**src/rtl/toll_datapath.sv**
```systemverilog
// toll_datapath: responder side of the toll-gate control interface.
//
// Executes the controller's command strobes and returns the status it waits on.
// Three parts share this module:
//   - transit timer (init clears, count advances, saturates at all-ones)
//   - E-pass validation FSM with card-reader req/ack handshake and fee debit
//   - barrier motor FSM with an authorised-vehicle counter
//
// Optional feature macro: TOLL_SPEED_FEE_EN
//   defined   : fee is FEE_FAST when the transit time is below FAST_THRESH, else FEE_BASE
//   undefined : fee is always FEE_BASE (timer still runs)
//
// Ports:
//   clk, reset_n        clock, asynchronous active-low reset
//   init, count         transit timer clear / advance (init wins)
//   cal                 validation request level
//   up, dis             open request pulse / vehicle-passed pulse
//   manual_pay          cash override after a reject
//   card_ack            card reader acknowledge, card_balance valid with it
//   card_req            card read request
//   card_debit          one-cycle debit strobe, card_debit_amt valid with it
//   valid_Epass         00 idle/pending, 10 accepted, 01 rejected
//   enable              barrier fully open
//   done                one-cycle pulse when barrier reaches closed
//   num_veh             authorised vehicles not yet passed (0..3)
//   transit_time        current timer value
// All outputs are registered.

module toll_datapath #(
    parameter int unsigned TIME_W      = 16,
    parameter int unsigned BAL_W       = 16,
    parameter int unsigned FEE_BASE    = 10,
    parameter int unsigned FEE_FAST    = 20,
    parameter int unsigned FAST_THRESH = 50,
    parameter int unsigned MOTOR_CYC   = 8
) (
    input  logic              clk,
    input  logic              reset_n,
    input  logic              init,
    input  logic              count,
    input  logic              cal,
    input  logic              up,
    input  logic              dis,
    input  logic              manual_pay,
    input  logic              card_ack,
    input  logic [BAL_W-1:0]  card_balance,
    output logic              card_req,
    output logic              card_debit,
    output logic [BAL_W-1:0]  card_debit_amt,
    output logic [1:0]        valid_Epass,
    output logic              enable,
    output logic              done,
    output logic [1:0]        num_veh,
    output logic [TIME_W-1:0] transit_time
);

`ifdef TOLL_SPEED_FEE_EN
    localparam bit SpeedFeeEn = 1'b1;
`else
    localparam bit SpeedFeeEn = 1'b0;
`endif

    // Travel counter counts MOTOR_CYC-1 down to 0, so MOTOR_CYC cycles per move.
    localparam int unsigned CntW = (MOTOR_CYC > 1) ? $clog2(MOTOR_CYC) : 1;
    localparam logic [CntW-1:0] CntLoad = CntW'(MOTOR_CYC - 1);

    typedef enum logic [1:0] {
        StValIdle,
        StValReq,
        StValCheck,
        StValResult
    } val_state_e;

    typedef enum logic [1:0] {
        StClosed,
        StOpening,
        StOpen,
        StClosing
    } bar_state_e;

    val_state_e        val_q, val_d;
    bar_state_e        bar_q, bar_d;
    logic [TIME_W-1:0] transit_q, transit_d;
    logic [BAL_W-1:0]  bal_q, bal_d;
    logic              cal_prev_q;
    logic [CntW-1:0]   cnt_q, cnt_d;
    logic [1:0]        num_veh_q, num_veh_d;

    logic              card_req_q, card_req_d;
    logic              card_debit_q, card_debit_d;
    logic [BAL_W-1:0]  amt_q, amt_d;
    logic [1:0]        valid_q, valid_d;
    logic              enable_q, enable_d;
    logic              done_q, done_d;

    logic [BAL_W-1:0]  fee;
    logic              grant;
    logic              open_req;

    // Transit timer
    always_comb begin
        transit_d = transit_q;
        if (init) begin
            transit_d = '0;
        end else if (count && (transit_q != {TIME_W{1'b1}})) begin
            transit_d = transit_q + TIME_W'(1);
        end
    end

    always_comb begin
        fee = BAL_W'(FEE_BASE);
        if (SpeedFeeEn && (transit_q < TIME_W'(FAST_THRESH))) begin
            fee = BAL_W'(FEE_FAST);
        end
    end

    // Validation FSM
    always_comb begin
        val_d        = val_q;
        bal_d        = bal_q;
        valid_d      = valid_q;
        card_debit_d = 1'b0;
        amt_d        = '0;
        grant        = 1'b0;
        unique case (val_q)
            StValIdle: begin
                valid_d = 2'b00;
                if (cal && !cal_prev_q) begin
                    val_d = StValReq;
                end
            end
            StValReq: begin
                if (!cal) begin
                    val_d = StValIdle;
                end else if (card_ack) begin
                    bal_d = card_balance;
                    val_d = StValCheck;
                end
            end
            StValCheck: begin
                if (!cal) begin
                    val_d = StValIdle;
                end else if (bal_q >= fee) begin
                    valid_d      = 2'b10;
                    card_debit_d = 1'b1;
                    amt_d        = fee;
                    grant        = 1'b1;
                    val_d        = StValResult;
                end else begin
                    valid_d = 2'b01;
                    val_d   = StValResult;
                end
            end
            StValResult: begin
                // Cash override only applies to a rejected card.
                if ((valid_q == 2'b01) && manual_pay) begin
                    grant = 1'b1;
                end
                if (!cal) begin
                    valid_d = 2'b00;
                    val_d   = StValIdle;
                end
            end
            default: begin
                val_d = StValIdle;
            end
        endcase
        card_req_d = (val_d == StValReq);
    end

    // Vehicle counter and barrier FSM
    always_comb begin
        open_req  = up | grant;
        num_veh_d = num_veh_q;
        // Simultaneous open request and dis cancel out.
        if (open_req && !dis) begin
            if (num_veh_q != 2'd3) begin
                num_veh_d = num_veh_q + 2'd1;
            end
        end else if (dis && !open_req) begin
            if (num_veh_q != 2'd0) begin
                num_veh_d = num_veh_q - 2'd1;
            end
        end

        bar_d = bar_q;
        cnt_d = cnt_q;
        unique case (bar_q)
            StClosed: begin
                if (open_req) begin
                    bar_d = StOpening;
                    cnt_d = CntLoad;
                end
            end
            StOpening: begin
                if (cnt_q == '0) begin
                    bar_d = StOpen;
                end else begin
                    cnt_d = cnt_q - CntW'(1);
                end
            end
            StOpen: begin
                if (num_veh_d == 2'd0) begin
                    bar_d = StClosing;
                    cnt_d = CntLoad;
                end
            end
            StClosing: begin
                if (open_req) begin
                    bar_d = StOpening;
                    cnt_d = CntLoad;
                end else if (cnt_q == '0) begin
                    bar_d = StClosed;
                end else begin
                    cnt_d = cnt_q - CntW'(1);
                end
            end
            default: begin
                bar_d = StClosed;
            end
        endcase
        enable_d = (bar_d == StOpen);
        done_d   = (bar_q == StClosing) && (bar_d == StClosed);
    end

    always_ff @(posedge clk or negedge reset_n) begin
        if (!reset_n) begin
            val_q        <= StValIdle;
            bar_q        <= StClosed;
            transit_q    <= '0;
            bal_q        <= '0;
            cal_prev_q   <= 1'b0;
            cnt_q        <= '0;
            num_veh_q    <= 2'd0;
            card_req_q   <= 1'b0;
            card_debit_q <= 1'b0;
            amt_q        <= '0;
            valid_q      <= 2'b00;
            enable_q     <= 1'b0;
            done_q       <= 1'b0;
        end else begin
            val_q        <= val_d;
            bar_q        <= bar_d;
            transit_q    <= transit_d;
            bal_q        <= bal_d;
            cal_prev_q   <= cal;
            cnt_q        <= cnt_d;
            num_veh_q    <= num_veh_d;
            card_req_q   <= card_req_d;
            card_debit_q <= card_debit_d;
            amt_q        <= amt_d;
            valid_q      <= valid_d;
            enable_q     <= enable_d;
            done_q       <= done_d;
        end
    end

    assign card_req       = card_req_q;
    assign card_debit     = card_debit_q;
    assign card_debit_amt = amt_q;
    assign valid_Epass    = valid_q;
    assign enable         = enable_q;
    assign done           = done_q;
    assign num_veh        = num_veh_q;
    assign transit_time   = transit_q;

endmodule
```
**config.mk**
```make
export PLATFORM = ihp-sg13g2
export DESIGN_NAME = toll_datapath
export DESIGN_NICKNAME = d
export VERILOG_FILES = /design/src/rtl/toll_datapath.sv
export SDC_FILE = /design/constraint.sdc
export NUM_CORES = 1
export LEC_CHECK = 0
export ABC_AREA = 0
export BUFFER_PORTS_ARGS = -buffer_cell sg13g2_buf_2
export CAP_MARGIN = 10
export CORE_ASPECT_RATIO = 0.7
export CORE_MARGIN = 25
export CORE_UTILIZATION = 50
export DETAILED_ROUTE_END_ITERATION = 10
export HOLD_SLACK_MARGIN = 0.06
export PLACE_DENSITY = 0.78
export SYNTH_ARGS = -nofsm -noshare
export SYNTH_HDL_FRONTEND = slang
export SYNTH_SLANG_ARGS = --single-unit
```
**constraint.sdc**
```tcl
create_clock -name clk -period 2.8 [get_ports clk]
set_clock_uncertainty 0.15 [all_clocks]
set_input_delay 0.28 -clock clk [delete_from_list [all_inputs] [get_ports clk]]
set_output_delay 0.28 -clock clk [all_outputs]
set_load 0.005 [all_outputs]
```
==> metrics.cfg <==
[drt]
finalWirelength_mm = 7.45
antenna_violating_nets_post_route = 0
routed-wl-metal3_mm = 3.33
drt-wirelength-per-cell_um = 25.7
first_iter_violations = 50
firstDrtPassIters = 4
dr_wl_metal4_um = 105
drc = 0
vias = 1653
via_per_inst = 5.70
wl_metal2_mm = 4.01

[pwr]
power.leakage_nw = 209
p_sw_uw = 271
ir_drop_mv = 3.27
intPower_mw = 1.26
p_clk_frac = 0.165
p_per_area_nw_per_um2 = 326
power_switching_share = 0.177
seqPwrFrac = 0.718
p_comb_frac = 0.117

[sta]
period_share = 0.668
relSlewSlack = 0.841
hold_violations = 0
rsz0062_at_grt = false
whs_ns = 0.0915
tightest_slew_ns = 0.399
drv_slew = 0
setup_viol = 0
drv_fanout = 0
tns_ns = 0
min_period_ns = 1.87
fmax_mhz = 535

[clocking]
cts_setup_buffers = 0
clk_path_buf_depth = 2
cts_tree = done
cts.sinks = 47
root_buffer = buf_4
cts.clk_slew.worst_paths_ns = 0.05
cts_buffers = 9
clk_latency_ns = 0.23
htreeDepth = 3

[min_path]
hold_path.class = in2reg
hold_depth = 2
hp-start = card_balance[2]
hold_path_end = bal_q[2]$_DFFE_PN0P_

[synthesis]
yosys_warnings = 1
syn-cell-area_um2 = 4020
syn_inst = 222
synthTopCellsByArea = dfrbpq_1, mux2_1, nor2_1
synth_seq_cells = 47
synth_top_area_frac = 0.572
synth_top_cell_by_area = dfrbpq_1
syn_area_per_cell_um2 = 18.1
synthDistinctLibCells = 28
synth_seq_area_share = 0.572

[cells_and_area]
syn2layout_area_growth_pct = 16.9
final_nets = 316
design_area_um2 = 4700
antenna_cells = 0
drive_gt1_frac = 0.210
final.fill_count = 396

[grt]
overflow = 0
grt_pass1_wl_mm = 11.6
grt_pass1_vias = 1768
grt_antenna_before_repair = 0
grt_use_total = 0.0538
grt_max_degree = 9

[worst_setup_path]
worstSetupPathType = in2reg
cp.arrival_ns = 1.81
critical_path_required_ns = 2.74
cp-start-kind = primary input
rrSetupSlack_ns = 1.03
reg2reg_from = bal_q[4]$_DFFE_PN0P_
cp_max_fo = 8
worstRegToRegCells = 8
critPathCaptureType = register
timing.rr.end = cnt_q[2]$_DFFE_PN0P_

[placement]
dp_hpwl_mm = 6.08
place.gp.congestion = 0.518
io_buffers = 49
placed_cell_area_um2 = 4500

[flow_run]
maxCapViolations = 0

[floorplan]
core.rowCount = 19
start_util = 0.526
dieArea_um2 = 19700
core-area_um2 = 7650
die_w_um = 157
die_h_um = 125
n_tap_cell = 0
ios = 65

[outcome]
outcome = finished clean

-- worst max path at each step --
| stage | cells past startpoint | startpoint | end |
|---|---|---|---|
| 2_1_floorplan | 8 | manual_pay | cnt_q[2]$_DFFE_PN0P_ |
| 3_3_place_gp | 8 | bal_q[4]$_DFFE_PN0P_ | cnt_q[2]$_DFFE_PN0P_ |
| 3_5_place_dp | 8 | bal_q[4]$_DFFE_PN0P_ | cnt_q[2]$_DFFE_PN0P_ |
| 4_1_cts | 9 | cal | cnt_q[2]$_DFFE_PN0P_ |
| 5_1_grt | 9 | cal | cnt_q[2]$_DFFE_PN0P_ |
| 6_report | 9 | cal | cnt_q[2]$_DFFE_PN0P_ |
-- cell type report --
type                       instances  area (um^2)  share of cell area
sequential                        47         2300               0.490
clock buffer                       9          131              0.0278
inverter                          14         76.2              0.0162
multi-input combinational        140         1490               0.317
timing repair buffer              65          597               0.127
clock inverter                     1         5.44             0.00116
tie                               14          102              0.0216
-- metal layers --
metal / up-vias / part of all wire / GRT usage
Metal3: 15 / 0.45 / 0.0878
Metal1: 902 / - / -
Metal4: 0 / 0.014 / 0.00207
Metal2: 736 / 0.54 / 0.129
Metal5: - / 0 / 0
-- power groups by stage --
stage	Sequential, mW	Clock [mW]	Combinational [mW]
2_1_floorplan	1.10	0	0.121
4_1_cts	1.10	0.261	0.180
5_1_grt	1.11	0.285	0.202
3_5_place_dp	1.11	0	0.175
6_report	1.10	0.253	0.180
3_3_place_gp	1.11	0	0.169
-- placed cells by master, fill, tap and decap left out, types with 4 or more instances in the layout --
cell type / instances
nor3_1: 6
mux2_1: 15
xnor2_1: 11
inv_1: 15
nor4_1: 4
and2_1: 5
nand3_1: 9
buf_1: 12
a21oi_1: 11
nand2_1: 13
buf_4: 9
tielo: 14
nor2_1: 26
dfrbpq_1: 47
dlygate4sd3_1: 4
buf_2: 49
and4_1: 5
o21ai_1: 14
-- through the flow --
step | utilization | instances | worst slack [ns] | total power, mW
2_1_floorplan | - | 235 | 1.45 | 1.22
3_3_place_gp | 0.588 | 276 | 1.12 | 1.28
3_5_place_dp | 0.588 | 276 | 1.04 | 1.29
4_1_cts | 0.612 | 289 | 0.969 | 1.54
5_1_grt | 0.615 | 290 | 0.791 | 1.60
6_report | 0.615 | 290 | 0.929 | 1.53
-- logic make-up after synthesis --
logic type / count (synthesis) / share of synthesized area
AND/OR/NAND/NOR: 84 / 0.190
other: 1 / 0.00180
AO/OA/AOI/OAI: 27 / 0.0622
buffers and inverters: 34 / 0.0559
multiplexers: 15 / 0.0676
flip-flops: 47 / 0.572
XOR/XNOR: 14 / 0.0505
-- flip-flops by register name, indices dropped and copies added, names as in the netlist --
signal / count
transit_time: 16
bal_q: 15
cnt_q: 3
bar_q: 2
num_veh: 2
val_q: 2
valid_Epass: 2
cal_prev_q: 1
card_debit_amt: 1
card_req: 1
done: 1
enable: 1
-- worst max-delay path, stage by stage --
cell	delay (ns)
dlygate4sd3_1	0.36
buf_2	0.12
nand2_1	0.08
o21ai_1	0.23
buf_1	0.21
nor4_1	0.11
nor4_2	0.26
o21ai_1	0.11
o21ai_1	0.05
-- synthesized netlist by cell type --
cell type	n
nor2b_2	1
mux2_1	15
nor4_2	1
dfrbpq_1	47
xor2_1	3
o21ai_1	14
nor2b_1	2
nand4_1	2
a21oi_1	11
a22oi_1	1
nand3b_1	1
nand2_1	13
and3_1	2
inv_1	14
nor3_1	6
tielo	1
nor4_1	4
buf_1	18
buf_2	2
and4_1	5
xnor2_1	11
nor2_1	26
nand3_1	9
nand2b_1	3
or2_1	3
a21o_1	1
nor3_2	1
and2_1	5
-- timing repair --
item	in CTS	in global routing
hold endpoints to repair	6	1
endpoints found under the setup margin	0	0
gates resized for setup	0	0
hold buffers	3	1
Note: power is estimated with default switching activity, not from simulation.
